<file path="config.mk">
export PLATFORM = ihp-sg13g2
export DESIGN_NAME = imem_loader_flat
export DESIGN_NICKNAME = d
export VERILOG_FILES = /design/src/rtl/imem_loader_pkg.sv /design/src/rtl/imem_loader_if.sv /design/src/rtl/imem_loader_byte_assembler.sv /design/src/rtl/imem_loader.sv /design/src/flat_wrapper.sv
export SDC_FILE = /design/constraint.sdc
export NUM_CORES = 1
export LEC_CHECK = 0
export BUFFER_PORTS_ARGS = -buffer_cell sg13g2_buf_1
export CORE_MARGIN = 22
export CORE_UTILIZATION = 25
export DETAILED_ROUTE_END_ITERATION = 16
export PLACE_DENSITY = 0.44
export SYNTH_ARGS = -nofsm -noshare
export SYNTH_HDL_FRONTEND = slang
export SYNTH_SLANG_ARGS = --single-unit
</file>
<file path="constraint.sdc">
create_clock -name clk_i -period 1.7 [get_ports clk_i]
set_input_delay 0.34 -clock clk_i [delete_from_list [all_inputs] [get_ports clk_i]]
set_output_delay 0.34 -clock clk_i [all_outputs]
set_load 0.05 [all_outputs]
</file>
<file path="src/rtl/imem_loader_pkg.sv">
// Shared types and framing constants for the boot-time instruction memory loader.
// Stream framing: 4-byte word count, N little-endian words, then one XOR checksum byte.
package imem_loader_pkg;

    typedef enum logic [2:0] {
        HDR,
        LOAD,
        CHECK,
        DONE,
        ERROR
    } state_e;

    localparam int HDR_BYTES      = 4;
    localparam int BYTES_PER_WORD = 4;

endpackage

</file>
<file path="src/rtl/imem_loader_if.sv">
// Byte-stream input and instruction-memory write port of the loader.
// The master drives the stream and observes writes; the slave is the loader itself.
interface imem_loader_if #(
    parameter int BITNESS     = 32,
    parameter int INSTR_WIDTH = 32
);
    logic                   byteValid_i;
    logic [7:0]             byteData_i;
    logic                   byteReady_o;
    logic                   wrEn_o;
    logic [BITNESS-1:0]     wrAddr_o;
    logic [INSTR_WIDTH-1:0] wrData_o;

    modport master (
        output byteValid_i,
        output byteData_i,
        input  byteReady_o,
        input  wrEn_o,
        input  wrAddr_o,
        input  wrData_o
    );

    modport slave (
        input  byteValid_i,
        input  byteData_i,
        output byteReady_o,
        output wrEn_o,
        output wrAddr_o,
        output wrData_o
    );
endinterface

</file>
<file path="src/rtl/imem_loader_byte_assembler.sv">
// Little-endian shift-in word builder; word_o/word_full_o are combinational on the 4th shifted byte.
// No backpressure of its own: it shifts whenever shift_i is high and holds otherwise.
module byte_assembler
    import imem_loader_pkg::*;
(
    input  logic                        clk_i,
    input  logic                        rst_i,
    input  logic                        shift_i,
    input  logic [7:0]                  byte_i,
    output logic [8*BYTES_PER_WORD-1:0] word_o,
    output logic                        word_full_o
);
    localparam int W  = 8 * BYTES_PER_WORD;
    localparam int CW = $clog2(BYTES_PER_WORD);

    logic [W-1:0]  buf_q, buf_d;
    logic [CW-1:0] cnt_q, cnt_d;

    always_comb begin
        buf_d       = buf_q;
        cnt_d       = cnt_q;
        word_full_o = 1'b0;
        if (shift_i) begin
            // First byte ends up in the low lane once the word is complete.
            buf_d = {byte_i, buf_q[W-1:8]};
            if (cnt_q == CW'(BYTES_PER_WORD - 1)) begin
                word_full_o = 1'b1;
                cnt_d       = '0;
            end else begin
                cnt_d = cnt_q + 1'b1;
            end
        end
        word_o = buf_d;
    end

    always_ff @(posedge clk_i) begin
        if (rst_i) begin
            buf_q <= '0;
            cnt_q <= '0;
        end else begin
            buf_q <= buf_d;
            cnt_q <= cnt_d;
        end
    end

endmodule

</file>
<file path="src/rtl/imem_loader.sv">
// Boot loader: parses header/payload/checksum, writes imem one cycle after each word's 4th byte.
// Ready is a pure state decode (1 byte/cycle in HDR/LOAD/CHECK, stalls indefinitely on !valid).
module imem_loader
    import imem_loader_pkg::*;
#(
    parameter int          BITNESS     = 32,
    parameter int          INSTR_WIDTH = 32,
    parameter int          DEPTH_WORDS = 1024,
    parameter int unsigned BASE_ADDR   = 0
) (
    input  logic             clk_i,
    input  logic             rst_i,
    imem_loader_if.slave     bus,
    output logic             cpuRst_o,
    output logic             done_o,
    output logic             error_o
);
    localparam int WW = 8 * BYTES_PER_WORD;
    localparam int NW = 8 * HDR_BYTES;

    state_e                 state_q, state_d;
    logic [NW-1:0]          n_q, n_d;
    logic [NW-1:0]          idx_q, idx_d;
    logic [7:0]             csum_q, csum_d;
    logic                   wr_en_q, wr_en_d;
    logic [BITNESS-1:0]     wr_addr_q, wr_addr_d;
    logic [INSTR_WIDTH-1:0] wr_data_q, wr_data_d;

    logic          rdy;
    logic          accept;
    logic          asm_shift;
    logic          asm_full;
    logic [WW-1:0] asm_word;

    assign rdy       = (state_q == HDR) || (state_q == LOAD) || (state_q == CHECK);
    assign accept    = bus.byteValid_i && rdy;
    assign asm_shift = accept && ((state_q == HDR) || (state_q == LOAD));

    byte_assembler u_asm (
        .clk_i       (clk_i),
        .rst_i       (rst_i),
        .shift_i     (asm_shift),
        .byte_i      (bus.byteData_i),
        .word_o      (asm_word),
        .word_full_o (asm_full)
    );

    always_comb begin
        state_d   = state_q;
        n_d       = n_q;
        idx_d     = idx_q;
        csum_d    = csum_q;
        wr_en_d   = 1'b0;
        wr_addr_d = wr_addr_q;
        wr_data_d = wr_data_q;

        // The checksum covers header and payload only, never the checksum byte itself.
        if (asm_shift) begin
            csum_d = csum_q ^ bus.byteData_i;
        end

        unique case (state_q)
            HDR: begin
                if (asm_full) begin
                    n_d = NW'(asm_word);
                    if (n_d > NW'(DEPTH_WORDS)) begin
                        state_d = ERROR;
                    end else if (n_d == '0) begin
                        state_d = CHECK;
                    end else begin
                        state_d = LOAD;
                    end
                end
            end
            LOAD: begin
                if (asm_full) begin
                    wr_en_d   = 1'b1;
                    wr_data_d = INSTR_WIDTH'(asm_word);
                    wr_addr_d = BITNESS'(BASE_ADDR) + BITNESS'({idx_q, 2'b00});
                    idx_d     = idx_q + 1'b1;
                    if (idx_d == n_q) begin
                        state_d = CHECK;
                    end
                end
            end
            CHECK: begin
                if (accept) begin
                    state_d = (bus.byteData_i == csum_q) ? DONE : ERROR;
                end
            end
            default: begin
            end
        endcase
    end

    always_ff @(posedge clk_i) begin
        if (rst_i) begin
            state_q   <= HDR;
            n_q       <= '0;
            idx_q     <= '0;
            csum_q    <= '0;
            wr_en_q   <= 1'b0;
            wr_addr_q <= BITNESS'(BASE_ADDR);
            wr_data_q <= '0;
        end else begin
            state_q   <= state_d;
            n_q       <= n_d;
            idx_q     <= idx_d;
            csum_q    <= csum_d;
            wr_en_q   <= wr_en_d;
            wr_addr_q <= wr_addr_d;
            wr_data_q <= wr_data_d;
        end
    end

    assign bus.byteReady_o = rdy;
    assign bus.wrEn_o      = wr_en_q;
    assign bus.wrAddr_o    = wr_addr_q;
    assign bus.wrData_o    = wr_data_q;
    assign cpuRst_o        = (state_q != DONE);
    assign done_o          = (state_q == DONE);
    assign error_o         = (state_q == ERROR);

endmodule

</file>
<file path="src/flat_wrapper.sv">
// flat-port wrapper written by rule: the top's interface ports become plain ports
module imem_loader_flat import imem_loader_pkg::*;
#(
    parameter int          BITNESS     = 32,
    parameter int          INSTR_WIDTH = 32,
    parameter int          DEPTH_WORDS = 1024,
    parameter int unsigned BASE_ADDR   = 0
)
  (clk_i, rst_i, cpuRst_o, done_o, error_o, bus_byteValid_i, bus_byteData_i, bus_byteReady_o, bus_wrEn_o, bus_wrAddr_o, bus_wrData_o);
  imem_loader_if #(.BITNESS(BITNESS), .INSTR_WIDTH(INSTR_WIDTH)) bus_i ();
  input  logic clk_i;
  input  logic rst_i;
  output logic cpuRst_o;
  output logic done_o;
  output logic error_o;
  input wire logic [$bits(bus_i.byteValid_i)-1:0] bus_byteValid_i;
  input wire logic [$bits(bus_i.byteData_i)-1:0] bus_byteData_i;
  output wire logic [$bits(bus_i.byteReady_o)-1:0] bus_byteReady_o;
  output wire logic [$bits(bus_i.wrEn_o)-1:0] bus_wrEn_o;
  output wire logic [$bits(bus_i.wrAddr_o)-1:0] bus_wrAddr_o;
  output wire logic [$bits(bus_i.wrData_o)-1:0] bus_wrData_o;
  assign bus_i.byteValid_i = bus_byteValid_i;
  assign bus_i.byteData_i = bus_byteData_i;
  assign bus_byteReady_o = bus_i.byteReady_o;
  assign bus_wrEn_o = bus_i.wrEn_o;
  assign bus_wrAddr_o = bus_i.wrAddr_o;
  assign bus_wrData_o = bus_i.wrData_o;
  imem_loader #(.BITNESS(BITNESS), .INSTR_WIDTH(INSTR_WIDTH), .DEPTH_WORDS(DEPTH_WORDS), .BASE_ADDR(BASE_ADDR)) u_core (.clk_i(clk_i), .rst_i(rst_i), .bus(bus_i), .cpuRst_o(cpuRst_o), .done_o(done_o), .error_o(error_o));
endmodule
</file>
==> results of run 1 <==
==> cell usage after synthesis <==
master	number
nor4_2	3
nand2b_1	13
and4_1	3
nand2_2	1
or4_1	1
and2_1	6
xor2_1	42
nor2b_1	39
nor2b_2	1
nand4_1	21
tielo	1
mux2_1	23
buf_4	3
nor2_2	1
a21o_1	1
nand2_1	106
xnor2_1	42
nor2_1	189
inv_1	20
and3_1	7
tiehi	1
or3_1	1
nor4_1	20
a21oi_1	41
nand3b_1	2
a221oi_1	4
buf_8	7
dfrbpq_1	172
buf_1	63
nor3_1	80
buf_2	16
nand3_1	22
buf_16	1
o21ai_1	33
or2_1	7
==> power groups by stage <==
stage / clock [mW] / combinational [mW] / sequential [mW]
detailed placement: 0 / 0.396 / 5.65
global placement: 0 / 0.397 / 5.65
floorplan: 0 / 0.277 / 5.64
CTS: 4.29 / 0.399 / 5.60
finish: 4.18 / 0.401 / 5.60
global route: 4.47 / 0.455 / 5.61
==> worst min-delay path: cells and delay by family <==
kind / cells / cell delay, ns
buf+inv: 1 / 0.08
xor+xnor: 1 / 0.08
simple gates: 2 / 0.11
==> per-layer routing <==
layer	global-route usage	wire length (µm)	vias up
Metal1	-	-	4000
Metal2	0.1151	16970	3166
Metal4	0.0006287	561	0
Metal3	0.09400	16990	69
Metal5	0	0	-
==> metrics by stage <==
step	total power, mW	instance area [µm²]	setup WS [ns]
floorplan	5.920	17420	0.1173
global placement	6.051	18450	-0.04445
detailed placement	6.051	18450	-0.03960
CTS	10.29	20070	0.003206
global route	10.53	20260	-0.09303
finish	10.19	20260	0.03094
==> timing repair <==
item / 4_1_cts / 5_1_grt
endpoints found under the setup margin: 5 / 52
pin swaps: 4 / 12
setup buffers: 4 / 9
hold buffers: 0 / 0
gates resized for setup: 4 / 28
endpoints found under the hold margin: 0 / 0
==> final timing paths <==
kind	startpoint	to	slack [ns]	depth (start not counted)
worst max-delay path	u_core.idx_q[0]$_SDFFE_PP0P_	u_core.state_q[1]$_SDFFE_PP0P_	0.03	11
worst min register to register	u_core.bus.wrAddr_o[15]$_SDFFE_PP0P_	u_core.bus.wrAddr_o[15]$_SDFFE_PP0P_	0.29	2
worst min-delay path	bus_byteData_i[3]	u_core.csum_q[3]$_SDFFE_PP0P_	0.27	4
worst max register to register	u_core.idx_q[0]$_SDFFE_PP0P_	u_core.state_q[1]$_SDFFE_PP0P_	0.03	11
==> area by class of cell <==
type / instances / area, µm² / share of cell area
flip-flops and latches: 172 / 8433 / 0.4162
tie cells: 174 / 1263 / 0.06232
clock buffers: 49 / 1504 / 0.07423
clock inverters: 12 / 65.32 / 0.003223
repair buffers: 249 / 2023 / 0.09984
multi-input cells: 709 / 6866 / 0.3388
inverters: 20 / 108.9 / 0.005372
==> sequential cells by signal, indices dropped and copies added, names as in the netlist <==
| register | count |
|---|---|
| u_core.u_asm.cnt_q | 2 |
| u_core.csum_q | 8 |
| u_core.state_q | 3 |
| u_core.u_asm.buf_q | 32 |
| u_core.idx_q | 32 |
| u_core.n_q | 32 |
| u_core.bus.wrAddr_o | 30 |
| u_core.bus.wrEn_o | 1 |
| u_core.bus.wrData_o | 32 |
==> kinds of logic after synthesis <==
kind of cell,count (synthesis),share of synthesized area
muxes,23,0.02581
DFF,172,0.5210
buffers and inverters,110,0.05969
xor gates and xnor gates,84,0.07540
AOI/OAI and AO/OA,79,0.04589
other,2,0.0008976
and+or+nand+nor,523,0.2713
==> results.sh, run 1 <==
export IMPL_crit_type="flip-flop to flip-flop"
export IMPL_clockBufferDepth=3
export IMPL_violations="max-fanout violations"
export IMPL_grt_use_total=0.05201
export IMPL_dieWidth_um=298.3
export IMPL_final_cell_mix="buf_1, nor2_1, tiehi"
export IMPL_clockRootBuffer="buf_8"
export IMPL_drv_fanout=1
export IMPL_cts_sinks=172
export IMPL_power_leakage_nw=2819
export IMPL_holdWs_ns=0.2668
export IMPL_grt_pass1_wl_mm=52.72
export IMPL_synthTopCellsByArea="dfrbpq_1, nor2_1, nand2_1"
export IMPL_power_switching_share=0.1616
export IMPL_ys_ff_latch=172
export IMPL_cts_made_buffers=49
export IMPL_slowest_delay_ns=0.18
export IMPL_antenna_found_initial=0
export IMPL_placedCellCount=1311
export IMPL_routed_wl_mm=34.52
export IMPL_final_common_cell="buf_1"
export IMPL_rows=67
export IMPL_crit_top_cell="o21ai_1"
export IMPL_p_sw_mw=1.647
export IMPL_fin_crit_ns=1.669
export IMPL_critPathSlowestCell="dfrbpq_1"
export IMPL_route_detailed_drc=0
export IMPL_cp_top_family="simple AND/OR/NAND/NOR gates"
export IMPL_cts_clk_slew_worst_paths_ns=0.03
export IMPL_start_util=0.2515
export IMPL_p_per_area_nw_per_um2=502.9
export IMPL_path_cells="nand3_1 -> buf_4 -> nor4_2 -> buf_2 -> buf_1 -> nand4_1 -> xor2_1 -> mux2_1 -> o21ai_1 -> nand2_1 -> o21ai_1"
export IMPL_ios=80
export IMPL_seq_power_share=0.550
export IMPL_outcome="complete, but fails checks"
export IMPL_yosysWarnings=1
export IMPL_grt_ovfl_total=0
export IMPL_fin_nets=1386
export IMPL_min_period_over_period=0.9818
export IMPL_clock_skew_ns=0.008160
export IMPL_slew_violations=0
export IMPL_internal_power_mw=8.540
export IMPL_worst_pin_slew_ns=0.2876
export IMPL_relSlewSlack=0.8853
export IMPL_worstPathRequired_ns=1.95
export IMPL_synth_cell_types=35
export IMPL_synth_cells=993
export IMPL_drt_iter0_markers=196
export IMPL_die_h_um=298.3
export IMPL_die_area_um2=89000
export IMPL_yosysTopAreaCellShare=0.5210
export IMPL_start_kind="flip-flop"
export IMPL_setup_violations_final=0
export IMPL_cts_tree="done"
export IMPL_cp_max_fo=8
export IMPL_fin_util=0.3151
export IMPL_hold_viol=0
export IMPL_ir_drop_v=0.01176
export IMPL_area_delta_synth_final_pct=25.30
export IMPL_gp_congestion=0.5067
export IMPL_ant_nets=0
export IMPL_worst_path_buf_inv=3
export IMPL_taps=0
export IMPL_grt_pass1_vias=7885
export IMPL_synth_area_um2=16170
export IMPL_drt_first_pass_iters=4
export IMPL_drive_above_1_share=0.08303
export IMPL_p_comb_frac=0.039
export IMPL_endpoint_kind="flip-flop"
export IMPL_fillers=4355
export IMPL_clkPwrFrac=0.411
export IMPL_grt_start_max_net_pins=17
export IMPL_rsz0062_at_grt="true"
export IMPL_yosysSeqAreaShare=0.5210
export IMPL_fmax_mhz=599.1
export IMPL_cap_viol_max_count=0
export IMPL_final_cells=1385
export IMPL_num_vias=7235
export IMPL_syn_avg_cell_area_um2=16.29
export IMPL_synth_largest_area_cell="dfrbpq_1"
export IMPL_io_buffers=77
export IMPL_vias_per_cell=5.224
export IMPL_core_um2=64310
export IMPL_hold_path_class="primary input to flip-flop"
export IMPL_wl_per_cell_um=24.93
export IMPL_n_antenna_cell=0
export IMPL_dp_hpwl_mm=27.49
export IMPL_insertion_delay_ns=0.38
export IMPL_fin_setup_tns_ns=0
export IMPL_cp_arrival_ns=1.92
export IMPL_htreeDepth=5
No activity file was read; power rests on OpenSTA's default activity.
==> run 2, diff against run 1 <==
- SYNTH_HIERARCHICAL: unset -> 1
==> results.sh, run 2 <==
export IMPL_cts_tree="done"
export IMPL_holdPathStages=4
export IMPL_die_area_um2=91560
export IMPL_synth_largest_area_cell="dfrbpq_1"
export IMPL_endpoint_kind="flip-flop"
export IMPL_crit_reg2reg_launch="u_core/state_q[2]$_SDFFE_PP0P_"
export IMPL_gp_congestion=0.4927
export IMPL_r2r_end="u_core/state_q[1]$_SDFFE_PP0P_"
export IMPL_vias_per_cell=5.207
export IMPL_setup_slack_ns=-0.1106
export IMPL_ios=80
export IMPL_start_kind="flip-flop"
export IMPL_cts_sinks=172
export IMPL_taps=0
export IMPL_path_cells="nor2_2 -> and2_2 -> buf_8 -> mux2_2 -> nor4_2 -> nand4_1 -> nor4_2 -> buf_2 -> nand2_2 -> a21oi_2 -> nand3_1 -> o21ai_1"
export IMPL_final_common_cell="buf_1"
export IMPL_grt_ovfl_total=0
export IMPL_clockBufferDepth=3
export IMPL_area_delta_synth_final_pct=26.47
export IMPL_antenna_found_initial=0
export IMPL_grt_pass1_wl_mm=55.44
export IMPL_synth_area_um2=16720
export IMPL_grt_pass1_vias=8110
export IMPL_holdPathEnd="u_core/csum_q[4]$_SDFFE_PP0P_"
export IMPL_route_detailed_drc=0
export IMPL_cts_clk_slew_worst_paths_ns=0.03
export IMPL_syn_avg_cell_area_um2=16.89
export IMPL_worstPathRequired_ns=1.95
export IMPL_power_leakage_nw=2896
export IMPL_yosysTopAreaCellShare=0.5040
export IMPL_cts_made_buffers=49
export IMPL_fin_nets=1444
export IMPL_cap_viol_max_count=0
export IMPL_crit_type="flip-flop to flip-flop"
export IMPL_relSlewSlack=0.8947
export IMPL_rrSetupSlack_ns=-0.11
export IMPL_setup_violations_final=3
export IMPL_dieWidth_um=302.6
export IMPL_drive_above_1_share=0.1164
export IMPL_synth_cells=990
export IMPL_wl_per_cell_um=24.70
export IMPL_power_mw=10.20
export IMPL_routed_wl_mm=35.64
export IMPL_worst_pin_slew_ns=0.2641
export IMPL_num_vias=7513
export IMPL_drv_fanout=1
export IMPL_reg2regPathDepth=12
export IMPL_synth_cell_types=40
export IMPL_htreeDepth=5
export IMPL_clock_skew_ns=0.007290
export IMPL_io_buffers=77
export IMPL_worst_path_buf_inv=2
export IMPL_fin_crit_ns=1.811
export IMPL_outcome="complete, but fails checks"
export IMPL_placedCellCount=1365
export IMPL_ys_flop_type="dfrbpq_1"
export IMPL_n_antenna_cell=0
export IMPL_cp_arrival_ns=2.07
export IMPL_crit_top_cell="nor4_2"
export IMPL_hp_start="bus_byteData_i[4]"
export IMPL_cp_top_family="simple AND/OR/NAND/NOR gates"
export IMPL_slowest_delay_ns=0.22
export IMPL_hold_viol=0
export IMPL_ys_ff_latch=172
export IMPL_synthTopCellsByArea="dfrbpq_1, nand2_1, a21oi_1"
export IMPL_yosysSeqAreaShare=0.5040
export IMPL_rows=68
export IMPL_critPathSlowestCell="nand4_1"
export IMPL_final_cell_mix="buf_1, nand2_1, tiehi"
export IMPL_die_h_um=302.6
export IMPL_drt_iter0_markers=274
export IMPL_slew_violations=0
export IMPL_synth_most_common_cell="nand2_1"
export IMPL_fmax_mhz=552.3
export IMPL_ir_drop_v=0.004591
export IMPL_min_period_over_period=1.065
export IMPL_grt_use_total=0.05204
export IMPL_hold_path_class="primary input to flip-flop"
export IMPL_dp_hpwl_mm=28.34
export IMPL_ctsHoldBuffers=0
export IMPL_insertion_delay_ns=0.38
export IMPL_ant_nets=0
export IMPL_synthTopCellsByCount="nand2_1, dfrbpq_1, a21oi_1"
export IMPL_start_util=0.2519
export IMPL_violations="max-fanout violations, negative setup slack"
export IMPL_clockRootBuffer="buf_8"
export IMPL_yosysWarnings=5
export IMPL_rsz0062_at_grt="true"
export IMPL_p_per_area_nw_per_um2=482.4
export IMPL_fin_util=0.3185
export IMPL_cp_max_fo=8
export IMPL_core_um2=66380
export IMPL_final_cells=1443
export IMPL_drt_first_pass_iters=4
export IMPL_grt_start_max_net_pins=17
-- run 2: cell count changes in the layout (fill, tap and decap cells not counted), moves of 8 or more --
cell,change
a21oi_1,+64
nand2_1,+118
nor2_1,-134
nor3_1,-69
nand4_1,+9
buf_1,+48
mux2_2,+33
mux2_1,-15
xnor2_1,-8
buf_8,+9
o21ai_1,-19
-- run 2: repair_timing --
item,4_1_cts,5_1_grt
setup endpoints to repair,8,81
setup buffers,7,12
resized for setup,9,32
pin swaps,11,16
-- run 2: metrics by stage --
step / hold slack (ns) / setup WS (ns) / setup TNS (ns) / instance area (µm²)
finish: 0.2434 / -0.1106 / -0.2601 / 21140
CTS: 0.2225 / -0.1144 / -0.2364 / 20930
floorplan: 0.2835 / -0.1180 / -0.2003 / 18040
detailed placement: 0.2895 / -0.3608 / -13.11 / 19260
global route: 0.2170 / -0.2747 / -0.8276 / 21140
global placement: 0.2849 / -0.3370 / -11.19 / 19260
-- run 2: layout make-up --
class,instances,area [µm²]
fill,4516,45230
sequential,172,8433
multi-input combinational,712,7181
timing repair buffer,307,2604
clock buffer,49,1504
tie,174,1263
inverter,17,92.53
clock inverter,12,65.32
-- run 2: where the power goes --
part	switching (mW)	internal, mW	total, mW
clock network	1.38	2.81	4.20
registers	0.0269	5.55	5.58
logic	0.231	0.190	0.421
total	1.64	8.56	10.2
-- run 2: worst max path at each step --
| stage | startpoint | endpoint | slack (ns) | cells past startpoint |
|---|---|---|---|---|
| 3_5_place_dp | bus_byteValid_i | u_core/state_q[0]$_SDFFE_PP0P_ | -0.36 | 11 |
| 2_1_floorplan | u_core/state_q[1]$_SDFFE_PP0P_ | u_core/state_q[0]$_SDFFE_PP0P_ | -0.12 | 14 |
| 4_1_cts | u_core/state_q[1]$_SDFFE_PP0P_ | u_core/state_q[0]$_SDFFE_PP0P_ | -0.11 | 11 |
| 6_report | u_core/state_q[2]$_SDFFE_PP0P_ | u_core/state_q[1]$_SDFFE_PP0P_ | -0.11 | 12 |
| 5_1_grt | u_core/state_q[1]$_SDFFE_PP0P_ | u_core/state_q[0]$_SDFFE_PP0P_ | -0.27 | 11 |
| 3_3_place_gp | bus_byteValid_i | u_core/state_q[0]$_SDFFE_PP0P_ | -0.34 | 11 |
-- run 2: layer usage --
layer | global-route usage | up-vias | routed length, µm
Metal1 | - | 4170 | -
Metal2 | 0.1192 | 3291 | 17630
Metal3 | 0.09146 | 52 | 17240
Metal4 | 0 | 0 | 766
Metal5 | 0 | - | 0
-- run 2: worst reg2reg max path, stage by stage (launching register included) --
cell and delay [ns]:
dfrbpq_1 0.18, nor2_2 0.07, and2_2 0.17, buf_8 0.11, mux2_2 0.19, nor4_2 0.15, nand4_1 0.22, nor4_2 0.18
buf_2 0.13, nand2_2 0.05, a21oi_2 0.07, nand3_1 0.09, o21ai_1 0.08
-- run 2: cells by family (layout without fill, tap and decap cells) --
| logic type | Yosys count | after routing | share of synthesized area |
|---|---|---|---|
| AND/OR/NAND/NOR | 471 | 471 | 0.2421 |
| AO/OA/AOI/OAI | 129 | 129 | 0.07184 |
| XOR/XNOR | 71 | 71 | 0.06165 |
| multiplexers | 41 | 41 | 0.04808 |
| other | 3 | 174 | 0.001302 |
| flip-flops | 172 | 172 | 0.5040 |
| buffers and inverters | 103 | 385 | 0.07098 |
==> run 3, diff against run 2 <==
- CTS_BUF_LIST: unset -> sg13g2_buf_8
==> results.sh, run 3 (same netlist as run 2, synthesis figures left out) <==
export IMPL_outcome="complete, but fails checks"
export IMPL_violations="max-fanout violations, negative setup slack"
export IMPL_r2r_end="u_core/state_q[0]$_SDFFE_PP0P_"
export IMPL_cp_arrival_ns=1.98
export IMPL_ir_drop_v=0.006104
export IMPL_grt_start_max_net_pins=17
export IMPL_vias_per_cell=5.226
export IMPL_num_vias=7557
export IMPL_n_antenna_cell=0
export IMPL_drt_first_pass_iters=4
export IMPL_multi_input_area_um2=7171
export IMPL_clockBufferDepth=3
export IMPL_ant_nets=0
export IMPL_fillers=4543
export IMPL_io_buffers=77
export IMPL_die_area_um2=91560
export IMPL_cap_viol_max_count=0
export IMPL_cts_clk_slew_worst_paths_ns=0.03
export IMPL_placedCellCount=1365
export IMPL_routed_wl_mm=35.74
export IMPL_holdPathEnd="u_core/bus.wrAddr_o[13]$_SDFFE_PP0P_"
export IMPL_power_leakage_nw=2907
export IMPL_clockRootBuffer="buf_8"
export IMPL_grt_use_total=0.05181
export IMPL_p_per_area_nw_per_um2=452.6
export IMPL_dp_hpwl_mm=28.34
export IMPL_endpoint_kind="flip-flop"
export IMPL_holdPathStages=2
export IMPL_crit_reg2reg_launch="u_core/state_q[2]$_SDFFE_PP0P_"
export IMPL_setup_violations_final=2
export IMPL_htreeDepth=5
export IMPL_grt_pass1_wl_mm=55.21
export IMPL_grt_pass1_vias=8106
export IMPL_crit_type="flip-flop to flip-flop"
export IMPL_min_period_over_period=1.060
export IMPL_final_cells=1446
export IMPL_rows=68
export IMPL_hold_viol=0
export IMPL_setup_slack_ns=-0.1017
export IMPL_cts_sinks=172
export IMPL_drt_iter0_markers=279
export IMPL_rsz0062_at_grt="true"
export IMPL_slew_violations=0
export IMPL_holdWs_ns=0.2922
export IMPL_worst_pin_slew_ns=0.2676
export IMPL_grt_ovfl_total=0
export IMPL_cts_made_buffers=49
export IMPL_regArea_um2=8433
export IMPL_final_common_cell="buf_1"
export IMPL_hold_path_class="flip-flop to flip-flop"
export IMPL_route_detailed_drc=0
export IMPL_start_util=0.2519
export IMPL_clock_skew_ns=0.007910
export IMPL_die_h_um=302.6
export IMPL_start_kind="flip-flop"
export IMPL_rrSetupSlack_ns=-0.10
export IMPL_reg2regPathDepth=12
export IMPL_drive_above_1_share=0.1155
export IMPL_fin_setup_tns_ns=-0.1387
export IMPL_antenna_found_initial=0
export IMPL_taps=0
export IMPL_dieWidth_um=302.6
export IMPL_gp_congestion=0.4927
export IMPL_wl_per_cell_um=24.72
export IMPL_relSlewSlack=0.8933
export IMPL_core_um2=66380
export IMPL_fin_crit_ns=1.802
export IMPL_ios=80
export IMPL_hp_start="u_core/bus.wrAddr_o[13]$_SDFFE_PP0P_"
export IMPL_fin_util=0.3131
export IMPL_insertion_delay_ns=0.32
export IMPL_final_cell_mix="buf_1, nand2_1, tiehi"
export IMPL_fin_nets=1447
export IMPL_cts_tree="done"
export IMPL_drv_fanout=1
export IMPL_cp_max_fo=7
export IMPL_worstPathRequired_ns=1.88
export IMPL_fmax_mhz=555.0
export IMPL_area_delta_synth_final_pct=24.32
[run 3: changes by cell type in the layout (fill, tap and decap cells not counted), moves of 2 or more]
cell | before | now
buf_8 | 48 | 63
buf_2 | 24 | 29
buf_4 | 12 | 10
nor2_1 | 53 | 55
nor2_2 | 4 | 2
buf_16 | 16 | 0
[run 3: worst max path at each step]
stage | to | start
2_1_floorplan | u_core/state_q[0]$_SDFFE_PP0P_ | u_core/state_q[1]$_SDFFE_PP0P_
3_3_place_gp | u_core/state_q[0]$_SDFFE_PP0P_ | bus_byteValid_i
3_5_place_dp | u_core/state_q[0]$_SDFFE_PP0P_ | bus_byteValid_i
4_1_cts | u_core/state_q[0]$_SDFFE_PP0P_ | u_core/state_q[1]$_SDFFE_PP0P_
5_1_grt | u_core/state_q[0]$_SDFFE_PP0P_ | u_core/state_q[1]$_SDFFE_PP0P_
6_report | u_core/state_q[0]$_SDFFE_PP0P_ | u_core/state_q[2]$_SDFFE_PP0P_
[run 3: cell type report]
| cell class | instances | area share |
|---|---|---|
| repair buffers | 310 | 0.1253 |
| inverters | 17 | 0.004452 |
| multi-input cells | 712 | 0.3450 |
| tie cells | 174 | 0.06076 |
| flip-flops and latches | 172 | 0.4058 |
| clock inverters | 12 | 0.003143 |
| clock buffers | 49 | 0.05561 |
[run 3: timing repair]
item                       CTS  global route
pin swaps                    7            19
gates resized for setup      7            30
setup endpoints to repair    8            82
hold buffers                 0             0
setup buffers                5            20
[run 3: power breakdown]
part	total (mW)	internal (mW)	switching (mW)
clock	3.40	2.13	1.27
sequential	5.58	5.55	0.0272
combinational	0.426	0.193	0.233
total	9.41	7.88	1.53
[run 3: critical path, stage by stage, from the launching register on]
cell and delay (ns):
dfrbpq_1 0.18, nor2_2 0.07, and2_2 0.17, buf_8 0.11, buf_8 0.08, mux2_2 0.18
nor4_1 0.20, nand3_1 0.17, a22oi_1 0.12, nand3b_1 0.10, and3_1 0.10, and2_1 0.07
a221oi_1 0.12
[run 3: per-layer routing]
layer / wire [µm] / global-route usage / up-vias
Metal1: - / - / 4174
Metal2: 17680 / 0.1183 / 3311
Metal3: 17330 / 0.09138 / 72
Metal4: 722 / 0 / 0
Metal5: 0 / 0 / -
[run 3: stage by stage]
step | power (mW) | cell area [µm²] | setup slack (ns)
2_1_floorplan | 5.928 | 18040 | -0.1180
3_3_place_gp | 6.032 | 19260 | -0.3370
3_5_place_dp | 6.033 | 19260 | -0.3608
4_1_cts | 9.497 | 20560 | -0.1129
5_1_grt | 9.746 | 20780 | -0.2814
6_report | 9.407 | 20780 | -0.1017
